<file path="src/rtl/mult_pkg.sv">
// Shared definitions for the shift-add multiplier: controller state encoding and
// the default operand/count widths also used by the accumulator stage.
package mult_pkg;

  localparam int N_DEF     = 8;
  localparam int CNT_W_DEF = 3;

  typedef enum logic [1:0] {
    IDLE  = 2'd0,
    CLEAR = 2'd1,
    RUN   = 2'd2,
    DONE  = 2'd3
  } state_e;

endpackage

</file>
<file path="src/rtl/mult_seq_ctrl.sv">
// Sequencing controller for a shift-add accumulator: captures A/B, clears the accumulator,
// then walks bit indices issuing add-enables. Optional MULT_EARLY_TERM_EN stops once B is exhausted.
module mult_seq_ctrl
  import mult_pkg::*;
#(
  parameter int N     = N_DEF,
  parameter int CNT_W = CNT_W_DEF
) (
  input  logic             clk,
  input  logic             rst,
  input  logic             start,
  input  logic [N-1:0]     a_in,
  input  logic [N-1:0]     b_in,
  output logic [N-1:0]     a_out,
  output logic [CNT_W-1:0] count,
  output logic             enable,
  output logic             acc_clr,
  output logic             busy,
  output logic             done
);

  localparam logic [CNT_W-1:0] LAST_IDX = CNT_W'(N - 1);

  state_e           state_q;
  logic [N-1:0]     a_out_q;
  logic [N-1:0]     b_sh_q;
  logic [CNT_W-1:0] count_q;
  logic             enable_q;
  logic             acc_clr_q;
  logic             busy_q;
  logic             done_q;
  logic             run_last;

`ifdef MULT_EARLY_TERM_EN
  // No set bits remain above the current one, so further RUN cycles would add nothing.
  assign run_last = (b_sh_q[N-1:1] == '0) || (count_q == LAST_IDX);
`else
  assign run_last = (count_q == LAST_IDX);
`endif

  always_ff @(posedge clk or negedge rst) begin
    if (!rst) begin
      state_q   <= IDLE;
      a_out_q   <= '0;
      b_sh_q    <= '0;
      count_q   <= '0;
      enable_q  <= 1'b0;
      acc_clr_q <= 1'b0;
      busy_q    <= 1'b0;
      done_q    <= 1'b0;
    end else begin
      case (state_q)
        IDLE: begin
          done_q <= 1'b0;
          if (start) begin
            a_out_q   <= a_in;
            b_sh_q    <= b_in;
            count_q   <= '0;
            enable_q  <= 1'b0;
            acc_clr_q <= 1'b1;
            busy_q    <= 1'b1;
            state_q   <= CLEAR;
          end
        end
        CLEAR: begin
          acc_clr_q <= 1'b0;
          enable_q  <= b_sh_q[0];
          count_q   <= '0;
          state_q   <= RUN;
        end
        RUN: begin
          b_sh_q <= b_sh_q >> 1;
          if (run_last) begin
            enable_q <= 1'b0;
            busy_q   <= 1'b0;
            done_q   <= 1'b1;
            state_q  <= DONE;
          end else begin
            // Outputs are registered, so the next index looks one bit ahead.
            enable_q <= b_sh_q[1];
            count_q  <= count_q + CNT_W'(1);
          end
        end
        DONE: begin
          done_q  <= 1'b0;
          state_q <= IDLE;
        end
        default: state_q <= IDLE;
      endcase
    end
  end

  assign a_out   = a_out_q;
  assign count   = count_q;
  assign enable  = enable_q;
  assign acc_clr = acc_clr_q;
  assign busy    = busy_q;
  assign done    = done_q;

endmodule

</file>
<file path="config.mk">
export PLATFORM = ihp-sg13g2
export DESIGN_NAME = mult_seq_ctrl
export DESIGN_NICKNAME = d
export VERILOG_FILES = /design/src/rtl/mult_pkg.sv /design/src/rtl/mult_seq_ctrl.sv
export SDC_FILE = /design/constraint.sdc
export NUM_CORES = 1
export LEC_CHECK = 0
export BUFFER_PORTS_ARGS = -buffer_cell sg13g2_buf_2
export CORE_UTILIZATION = 50
export DETAILED_ROUTE_END_ITERATION = 16
export GPL_TIMING_DRIVEN = 0
export PLACE_DENSITY = 0.78
export SLEW_MARGIN = 5
export SYNTH_ARGS = -nofsm -noshare
export SYNTH_HDL_FRONTEND = slang
export SYNTH_SLANG_ARGS = --single-unit
</file>
<file path="constraint.sdc">
create_clock -name clk -period 1.5 [get_ports clk]
set_input_delay 0.225 -clock clk [delete_from_list [all_inputs] [get_ports clk]]
set_output_delay 0.225 -clock clk [all_outputs]
set_load 0.005 [all_outputs]
</file>
Yosys cells after proc, flatten, opt, wreduce, memory -nomap -nowiden

Cells that the tools add are included.

Flip-flop bits (word level): 25
Word-level logic and storage cells: 47
Output and inout port bits: 15
Input port bits: 19

Reductions and logical operators: 14
Equal/unequal tests: 7
Mux-type cells: 17
$add $sub $neg: 1

Operator list:

| cell                | number |
|---|---|
| $pmux 8 s2          | 1 |
| $reduce_and 2->1    | 6 |
| $pmux 3 s3          | 1 |
| $mux 8              | 1 |
| $pmux 2 s4          | 1 |
| $mux 3              | 2 |
| $ne 2x2->1 const B  | 3 |
| $pmux 1 s2          | 3 |
| $reduce_and 3->1    | 2 |
| $reduce_bool 2->1   | 3 |
| $mux 1              | 5 |
| $eq 2x2->1 const B  | 2 |
| $mux 2              | 2 |
| $add 3x1->3 const B | 1 |
| $eq 3x3->1 const B  | 1 |
| $pmux 1 s3          | 1 |
| $reduce_bool 3->1   | 1 |
| $eq 2x1->1 const B  | 1 |
| $logic_not 2->1     | 1 |
| $reduce_or 2->1     | 1 |

Longest topological paths before layout

Gate-level depths: netlist of run 1.

Word-level depth: 4
Mapped depth: 5
Mapped depth without buffers: 3

Worst setup path after synthesis of run 1

OpenSTA, ideal clock, no wires.

Kind: in2reg
From: input start
To: register a_out_q[0], in the netlist a_out[0]
Setup time: 122 ps
Path slack: 718 ps
Required time: 1378 ps
Data arrival time: 660 ps
Stages on the path: 4
Path buffers: 1
Path through: nor2b_2 -> and2_1 -> buf_8 -> mux2_1

Longest elaborated chain between the ends: 1

Ends and longest elaborated chain:

| what                              | RTL line            | text |
|---|---|---|
| start: declaration                | mult_seq_ctrl.sv:11 | `input logic start,` |
| $reduce_and 2->1 (no source line) | n/a                 |  |
| end signal: assignment            | mult_seq_ctrl.sv:56 | `a_out_q <= a_in;` |
| end: declaration                  | mult_seq_ctrl.sv:25 | `logic [N-1:0] a_out_q;` |

No other way between the ends.
A chain may end at the register's enable or synchronous reset.

Worst setup path after layout of run 1

From: register state_q[1]
To: register b_sh_q[3]

Longest elaborated chain between the ends: 3
Elaborated cells on any way between the ends: 6
Those cells by class: eq/ne: 2; mux: 1; reduce/logical: 3

Ends and longest elaborated chain:

| what                                                                    | RTL line            | text |
|---|---|---|
| start: declaration                                                      | mult_seq_ctrl.sv:24 | `state_e state_q;` |
| start signal: assignment                                                | mult_seq_ctrl.sv:43 | `state_q <= IDLE;` |
| start signal: assignment                                                | mult_seq_ctrl.sv:62 | `state_q <= CLEAR;` |
| start signal: assignment                                                | mult_seq_ctrl.sv:69 | `state_q <= RUN;` |
| $eq 2x2->1 / $logic_not 2->1 (equally long branches)                    | mult_seq_ctrl.sv:52 | `case (state_q)` |
| $reduce_bool 2->1 (no source line) / $ne 2x2->1 (equally long branches) | n/a                 |  |
| $reduce_and 2->1 (no source line)                                       | n/a                 |  |
| end signal: assignment                                                  | mult_seq_ctrl.sv:57 | `b_sh_q <= b_in;` |
| end signal: assignment                                                  | mult_seq_ctrl.sv:72 | `b_sh_q <= b_sh_q >> 1;` |
| end: declaration                                                        | mult_seq_ctrl.sv:26 | `logic [N-1:0] b_sh_q;` |

Several ways; a longest one is shown, not always the timed one.

==> metrics.yaml, run 1 <==
drive_above_1_share_pct: 30.7
taps: 0
setup_viol: 0
end_kind: "flip-flop"
r2r_cells: 6
initial_core_util_pct: 53.7
remaining_drc_errors: 0
wirelength_um: 3850
grt_overflow: 0
cp.depth: 6
tritoncts: "done"
dp_slack_ns: 0.411
cap_viol_max_count: 0
post-route-min-period_ns: 1.10
crit_family: "buffers and inverters"
rsz0062_at_grt: "no"
num_vias: 918
cts.sinks: 25
power.leakage_uw: 0.0989
p_seq_share_pct: 60.3
final_util_pct: 64.7
clk_pin_slew_ns: 0.08
ff_latch_area_um2: 1220
status: "complete, no violations"
ys_ff_latch: 25
core_um2: 3860
cp-start-kind: "flip-flop"
worst_pin_slew_ns: 0.236
p_comb_share_pct: 30.3
hold_buffers: 0
syn_inst: 103
grt_pass1_vias: 993
synth_seq_area_share_pct: 59.1
fin_tns_setup_ns: 0
drv_fanout: 0
synth_nets: 122
p_clk_share_pct: 9.4
hold_path.class: "primary input to flip-flop"
slowest_delay_ns: 0.22
finalHoldViolCount: 0
ctsLongestPathBuffers: 2
hpwl_um: 2920
postRouteAntennaNets: 0
clock-skew-final_ns: 0.00924
htreeDepth: 2
crit_required_ns: 1.59
worstPathMaxFanout: 8
die_w_um: 99.4
critPathKind: "flip-flop to flip-flop"
irDropWorstVdd_mv: 5.51
ctsResizeCount: 0
multi_input_area_um2: 715
die_area_um2: 9880
vias_per_cell: 6.00
antenna_cells: 0
yosysWarnings: 1
grt_first_pass_wirelength_um: 6290
cp_common_cell: "buf_1"
grt_start_max_net_pins: 9
cp_data_arrival_time_ns: 1.19
p_sw_uw: 567
cts_root_buffer: "buf_2"
io_buffer_count: 33
holdPathStages: 3
avgSynthCellArea_um2: 20.1
grt_usage_pct: 6.01
swShare_pct: 24.6
fillCellCount: 203
dieHeight_um: 99.4
yosysUniqueCellTypes: 21
postCtsSetupRepairBufs: 0
drt-initial-drc-count: 86
slew_headroom_pct: 90.6
first_pass_iters: 4
antenna_found_initial: 0
wl_per_cell_um: 25.1
power.internal_uw: 1740
worst-path-buf-inv: 4
period_share_pct: 73.3
io_pins: 34
crit_chain: "buf_8, buf_1, buf_2, buf_1, a22oi_1, o21ai_1"
max_freq_mhz: 910
worstSkewPairLatency_ns: 0.22
place_congestion: 0.473
cts_buffers: 5
p_per_area_nw_per_um2: 921
slowest_stage: "dfrbpq_1"
final_nets: 171
rows: 16
area_growth_pct: 20.6
synth_area_um2: 2070
setup_ws_ns: 0.401
slew_viol_final: 0
==> layout make-up <==
| class | instances | area share [%] |
|---|---|---|
| sequential | 25 | 49.0 |
| multi-input combinational | 67 | 28.6 |
| timing repair buffer | 42 | 14.6 |
| buffer | 7 | 4.43 |
| clock buffer | 5 | 1.82 |
| inverter | 4 | 0.871 |
| clock inverter | 3 | 0.654 |
==> registers in the layout, indices dropped and copies added, names as in the netlist <==
name / flops
acc_clr: 1
b_sh_q: 8
state_q: 2
count: 3
busy: 1
done: 1
a_out: 8
enable: 1
==> power groups by stage <==
stage	Clock (uW)	Combinational, uW	Sequential, uW
5_1_grt	249	782	1410
2_1_floorplan	0	442	1390
3_5_place_dp	0	703	1410
6_report	216	697	1390
3_3_place_gp	0	663	1400
4_1_cts	221	708	1390
==> worst min-delay path: cells and delay by family <==
| kind | cells | cell delay, ns |
|---|---|---|
| buffers and inverters | 1 | 0.06 |
| AND/OR/NAND/NOR | 2 | 0.09 |
==> stage by stage <==
step | hold WS, ns | instance area [um2] | cells | power (uW)
CTS | 0.178 | 2500 | 153 | 2320
floorplan | 0.269 | 2070 | 103 | 1830
global route | 0.156 | 2500 | 153 | 2440
finish | 0.179 | 2500 | 153 | 2300
detailed placement | 0.277 | 2440 | 145 | 2110
global placement | 0.272 | 2370 | 136 | 2060
==> final timing paths <==
kind | endpoint | startpoint | slack [ns]
hold / removal | b_sh_q[7] | b_in[7] | 0.18
setup reg to reg | b_sh_q[3] | state_q[1] | 0.40
hold reg to reg | busy | busy | 0.29
max in group asynchronous | a_out[0] | rst | 0.85
min in group asynchronous | state_q[0] | rst | 0.34
setup / recovery | b_sh_q[3] | state_q[1] | 0.40
==> cells in the mapped netlist (all sizes together) <==
library cell	number	area, um2
dfrbpq	25	1220
buf	7	111
mux2	9	163
inv	4	21.8
a21oi	5	45.4
nand2	4	29.0
nor2	3	25.4
nand3	3	27.2
a22oi	10	108
and2	2	18.1
or2	1	9.07
xor2	1	14.5
nor2b	5	52.6
a21o	1	12.7
o21ai	20	181
nand2b	3	27.2
==> routing by layer <==
layer | share of wire [%] | GRT usage [%] | wire length, um
Metal5 | 0 | 0 | 0
Metal4 | 3.8 | 0.508 | 147
Metal3 | 39 | 8.32 | 1510
Metal2 | 57 | 16.3 | 2190
==> kinds of logic after synthesis <==
logic type	after synthesis	share of synthesized area (%)
xor gates and xnor gates	1	0.701
and+or+nand+nor	21	9.11
AOI/OAI and AO/OA	36	16.8
buffers and inverters	11	6.39
DFF	25	59.1
muxes	9	7.88
==> cells in the final DEF (no fill, tap or decap) <==
| master | count |
|---|---|
| buf_2 | 40 |
| dfrbpq_1 | 25 |
| o21ai_1 | 20 |
| buf_1 | 10 |
| a22oi_1 | 10 |
| mux2_1 | 9 |
| inv_1 | 7 |
| a21oi_1 | 5 |
| nand2_1 | 4 |
| buf_8 | 3 |
| nand3_1 | 3 |
| nor2b_1 | 3 |
| nand2b_1 | 3 |
| nor2b_2 | 2 |
| and2_1 | 2 |
| nor2_1 | 2 |
| nor2_2 | 1 |
| buf_4 | 1 |
| a21o_1 | 1 |
| or2_1 | 1 |
| xor2_1 | 1 |
Note: power is estimated with default switching activity, not from simulation.
==> run 2: changes to the inputs <==
- clock period: 1.5 -> 1.1 ns (I/O delays scaled with it)
==> run 2 against run 1 <==
Compared with the run above:
- setup slack worse by 0.28 ns
- combinational power increased by 38%
- register-to-register slack lost 0.28 ns
- hold slack worse by 0.054 ns
- critical path type unchanged
- largest cell class unchanged
- largest power group unchanged
==> metrics.yaml, run 2 (synthesis results as in run 1) <==
hold_buffers: 0  # unchanged
finalHoldViolCount: 0  # unchanged
ctsResizeCount: 1  # +1
worst_pin_slew_ns: 0.235  # -0.000957 ns
vias_per_cell: 5.97  # -0.54%
rows: 16  # unchanged
post-route-min-period_ns: 0.976  # -0.124 ns
max_freq_mhz: 1020  # +13%
grt_overflow: 0  # unchanged
power.leakage_uw: 0.0987  # -0.18%
worstSkewPairLatency_ns: 0.21  # about the same
crit_required_ns: 1.18  # -0.41 ns
dieHeight_um: 99.4  # unchanged
end_kind: "flip-flop"
antenna_found_initial: 0  # unchanged
remaining_drc_errors: 0  # unchanged
postRouteAntennaNets: 0  # unchanged
die_w_um: 99.4  # unchanged
holdPathStages: 3  # unchanged
fin_area_um2: 2500  # +0.22%
htreeDepth: 2  # unchanged
worstPathMaxFanout: 8  # unchanged
regToRegSetupSlack_ns: 0.12  # -0.28 ns
grt_first_pass_wirelength_um: 6290  # unchanged
antenna_cells: 0  # unchanged
place_congestion: 0.473  # unchanged
clk_pin_slew_ns: 0.08  # about the same
setup_viol: 0  # unchanged
multi_input_area_um2: 715  # unchanged
first_pass_iters: 4  # unchanged
final_cells: 153  # unchanged
period_share_pct: 88.7  # +15 points
postCtsSetupRepairBufs: 0  # unchanged
power_uw: 3150  # +37%
taps: 0  # unchanged
ctsLongestPathBuffers: 2  # unchanged
io_buffer_count: 33  # unchanged
ff_latch_area_um2: 1220  # unchanged
grt_usage_pct: 6.01  # unchanged
r2r-end: "b_sh_q[5]"
hold_path.class: "primary input to flip-flop"
cp_data_arrival_time_ns: 1.06  # -0.13 ns
critPathKind: "flip-flop to flip-flop"
status: "complete, no violations"
drive_above_1_share_pct: 32.7  # +2.0 points
min_from: "b_in[7]"
die_area_um2: 9880  # unchanged
fin_tns_setup_ns: 0  # unchanged
irDropWorstVdd_mv: 9.00  # +63%
dp.cells: 145  # unchanged
slew_headroom_pct: 90.6  # about the same
cts_root_buffer: "buf_2"
p_per_area_nw_per_um2: 1260  # +36%
clock-skew-final_ns: 0.00768  # -0.00156 ns
num_vias: 913  # -0.54%
drv_fanout: 0  # unchanged
reg2reg_from: "state_q[1]"
hpwl_um: 2920  # unchanged
rsz0062_at_grt: "no"
grt_start_max_net_pins: 9  # unchanged
cts.sinks: 25  # unchanged
drt-initial-drc-count: 83  # -3.5%
grt_pass1_vias: 993  # unchanged
tritoncts: "done"
r2r_cells: 7  # +1
slew_viol_final: 0  # unchanged
place_area_um2: 2440  # unchanged
area_growth_pct: 20.8
hold_end: "b_sh_q[7]"
cp-start-kind: "flip-flop"
final_common_cell: "buf_2"
wirelength_um: 3860  # +0.26%
core_um2: 3860  # unchanged
io_pins: 34  # unchanged
cap_viol_max_count: 0  # unchanged
cts_buffers: 5  # unchanged
final_cell_mix: "buf_2, dfrbpq_1, o21ai_1"
wl_per_cell_um: 25.2  # +0.26%
final_nets: 171  # unchanged
initial_core_util_pct: 53.7  # unchanged
fillCellCount: 202  # -0.49%
-- run 2: cell count changes in the layout (fill, tap and decap cells not counted) --
cell,previous run,this run
buf_2,40,43
buf_1,10,7
-- run 2: critical path, cell delays in order (launching register included) --
cell      delay (ns)
dfrbpq_1        0.21
buf_8           0.08
buf_2           0.11
nor2_2          0.08
buf_4           0.10
buf_2           0.12
o21ai_1         0.09
o21ai_1         0.05
-- run 2: routing by layer --
layer	part of all wire [%]	track usage (%)	wire length, um	up-vias
Metal1	-	-	-	481
Metal2	57	16.3	2190	406
Metal3	39	8.32	1500	26
Metal4	4.4	0.508	168	0
Metal5	0	0	0	-
-- run 2: worst max-delay path by stage --
| stage | from | endpoint | slack (ns) |
|---|---|---|---|
| after detailed placement | state_q[1] | b_sh_q[4] | 0.01 |
| after global routing | state_q[1] | b_sh_q[4] | 0.03 |
| after floorplan | state_q[0] | a_out[0] | 0.34 |
| after CTS | state_q[1] | b_sh_q[5] | 0.02 |
| after global placement | start | a_out[5] | 0.24 |
| final | state_q[1] | b_sh_q[5] | 0.12 |
-- run 2: cell type report --
class | count | area share, %
inverter | 4 | 0.870
clock buffer | 5 | 1.81
clock inverter | 3 | 0.652
sequential | 25 | 48.9
timing repair buffer | 42 | 14.8
buffer | 7 | 4.42
multi-input combinational | 67 | 28.6
-- run 2: stage by stage --
stage          util, %  hold slack (ns)  setup slack [ns]
6_report          64.8            0.125             0.124
3_5_place_dp      63.1            0.277            0.0112
2_1_floorplan        -            0.262             0.337
5_1_grt           64.8           0.0962            0.0297
3_3_place_gp      61.4            0.272             0.245
4_1_cts           64.8            0.118            0.0188
-- run 2: report_power, final --
group	switching, uW	internal (uW)	total [uW]
combinational	432	531	964
clock	192	99.6	292
sequential	147	1750	1890
==> run 3: changes to the inputs <==
- ABC_AREA: not set -> 1
==> run 3 against run 2 <==
Compared with the run above:
- sequential power hardly changed
- combinational power is 8% higher
- design area is 0.29% higher
- fmax is 0.37% lower
- clock power hardly changed
- core utilization is 0.68 points higher
- setup slack worse by 0.0036 ns
- routed wire length is 3.6% higher
- critical path type unchanged
- highest routed layer unchanged
==> metrics.yaml, run 3 <==
status: "complete, no violations"
grt_overflow: 0  # unchanged
wl_per_cell_um: 22.8  # -9.4%
critPathKind: "flip-flop to flip-flop"
synth_seq_area_share_pct: 59.8  # +0.73 points
setup_ws_ns: 0.121  # -0.00359 ns
worst_pin_slew_ns: 0.230  # -0.00484 ns
hold_buffers: 0  # unchanged
postRouteAntennaNets: 0  # unchanged
reg2reg_from: "state_q[0]"
die_w_um: 99.0  # -0.40%
p_per_area_nw_per_um2: 1290  # +2.4%
final_cell_mix: "buf_2, dfrbpq_1, nand2_1"
io_pins: 34  # unchanged
cts.sinks: 25  # unchanged
first_pass_iters: 4  # unchanged
grt_usage_pct: 6.14  # +0.13 points
cap_viol_max_count: 0  # unchanged
cp-start-kind: "flip-flop"
crit_family: "buffers and inverters"
slew_viol_final: 0  # unchanged
synth_area_leader_cell: "dfrbpq_1"
synth_top_area_share_pct: 59.8  # +0.73 points
syn_inst: 123  # +19%
dp_slack_ns: -0.115  # -0.126 ns
yosysUniqueCellTypes: 16  # -24%
ff_latch_area_um2: 1230  # +0.15%
ys_ff_latch: 25  # unchanged
drv_fanout: 0  # unchanged
cts_root_buffer: "buf_2"
grt_first_pass_wirelength_um: 6230  # -0.91%
synth_nets: 142  # +16%
synth_area_um2: 2050  # -1.2%
antenna_found_initial: 0  # unchanged
drt-initial-drc-count: 32  # -61%
setup_viol: 0  # unchanged
slowest_delay_ns: 0.21  # about the same
grt_pass1_vias: 971  # -2.2%
avgSynthCellArea_um2: 16.6  # -17%
yosysMostFrequentCell: "dfrbpq_1"
worstSkewPairLatency_ns: 0.21  # about the same
rows: 16  # unchanged
clock-skew-final_ns: 0.00293  # -0.00475 ns
period_share_pct: 89.0  # +0.33 points
hold_path.class: "primary input to flip-flop"
dieHeight_um: 99.0  # -0.40%
startpoint: "state_q[0]"
synth_commonest_cells: "dfrbpq_1, nand2_1, o21ai_1"
yosysWarnings: 1  # unchanged
rsz0062_at_grt: "no"
max_freq_mhz: 1020  # -0.37%
vias_per_cell: 5.45  # -8.6%
htreeDepth: 2  # unchanged
final_cells: 175  # +14%
crit_required_ns: 1.19  # about the same
worstPathMaxFanout: 8  # unchanged
remaining_drc_errors: 0  # unchanged
initial_core_util_pct: 53.4  # -0.26 points
hold_slack_ns: 0.121  # -0.00426 ns
place_congestion: 0.511  # +7.9%
cts_buffers: 5  # unchanged
post-route-min-period_ns: 0.979  # +0.00359 ns
tritoncts: "done"
end_kind: "flip-flop"
clk_pin_slew_ns: 0.07  # about the same
final_nets: 193  # +13%
slowest_stage: "dfrbpq_1"
drive_above_1_share_pct: 32.6  # -0.11 points
finalHoldViolCount: 0  # unchanged
io_buffer_count: 33  # unchanged
dp.cells: 165  # +14%
wirelength_um: 3990  # +3.6%
ys.flop_type: "dfrbpq_1"
cp_data_arrival_time_ns: 1.07  # about the same
grt_start_max_net_pins: 9  # unchanged
antenna_cells: 0  # unchanged
ctsLongestPathBuffers: 2  # unchanged
yosys-top-cells-area: "dfrbpq_1, o21ai_1, nand2_1"
cp_common_cell: "buf_2"
hpwl_um: 3090  # +5.6%
die_area_um2: 9800  # -0.79%
power.leakage_uw: 0.0980  # -0.71%
irDropWorstVdd_mv: 13.1  # +45%
taps: 0  # unchanged
final_common_cell: "buf_2"
area_growth_pct: 22.7
multi_input_area_um2: 646  # -9.6%
core_um2: 3830  # -0.75%
num_vias: 954  # +4.5%
min_from: "a_in[0]"
fillCellCount: 193  # -4.5%
worst-path-buf-inv: 4  # unchanged
slew_headroom_pct: 90.8  # +0.19 points
crit_chain: "inv_2, nand2_2, buf_2, buf_4, buf_2, o21ai_1, a21oi_1"
final_util_pct: 65.5  # +0.68 points
run 3: cell count changes after synthesis, sizes merged, moves of 2 or more:
cell    delta
inv       +15
a22oi      -8
buf        -4
nor2       +9
nor2b      -3
mux2       -9
a21oi      +4
nand2b     +3
and2       -2
nand2     +20
run 3: logic make-up after synthesis:
logic type / Yosys count / share of synthesized area (%)
AO/OA/AOI/OAI: 30 / 13.5
buffers and inverters: 22 / 8.78
flip-flops: 25 / 59.8
AND/OR/NAND/NOR: 46 / 17.9
run 3: metal layers:
layer	global-route usage [%]	wire, um	up-vias
Metal5	0	0	-
Metal4	0.612	173	0
Metal3	8.43	1550	25
Metal2	16.6	2270	421
Metal1	-	-	508
run 3: layout make-up:
cell class / count / area share [%]
clock buffer: 5 / 1.81
multi-input combinational: 76 / 25.7
inverter: 19 / 4.70
timing repair buffer: 44 / 15.8
clock inverter: 3 / 0.650
sequential: 25 / 48.8
buffer: 3 / 2.46
run 3: final timing paths:
kind | endpoint | slack, ns | cells after the start
min in group asynchronous | state_q[1] | 0.30 | 2
hold reg to reg | a_out[2] | 0.30 | 2
max in group asynchronous | b_sh_q[1] | 0.50 | 3
setup / recovery | b_sh_q[5] | 0.12 | 7
hold / removal | a_out[0] | 0.12 | 3
setup reg to reg | b_sh_q[5] | 0.12 | 7
run 3: worst reg2reg max path, stage by stage, from the launching register on:
cell and delay (ns):
dfrbpq_1 0.21, inv_2 0.06, nand2_2 0.07, buf_2 0.13, buf_4 0.10, buf_2 0.12
o21ai_1 0.11, a21oi_1 0.08
run 3: what timing repair did:
item,in CTS,in global routing
pin swaps,1,3
setup endpoints to repair,13,17
gates resized for setup,3,5
setup buffers,1,1
run 3: per-stage QoR:
| stage | setup TNS [ns] | power (uW) | cell area (um2) |
|---|---|---|---|
| after floorplan | 0 | 2500 | 2050 |
| after global placement | 0 | 2800 | 2350 |
| after detailed placement | -0.756 | 2900 | 2410 |
| after CTS | 0 | 3210 | 2490 |
| after global routing | 0 | 3440 | 2510 |
| final | 0 | 3230 | 2510 |
run 3: where the power goes:
part	internal [uW]	total, uW	switching [uW]
registers	1750	1900	149
logic	487	1040	552
clock network	99.7	293	194
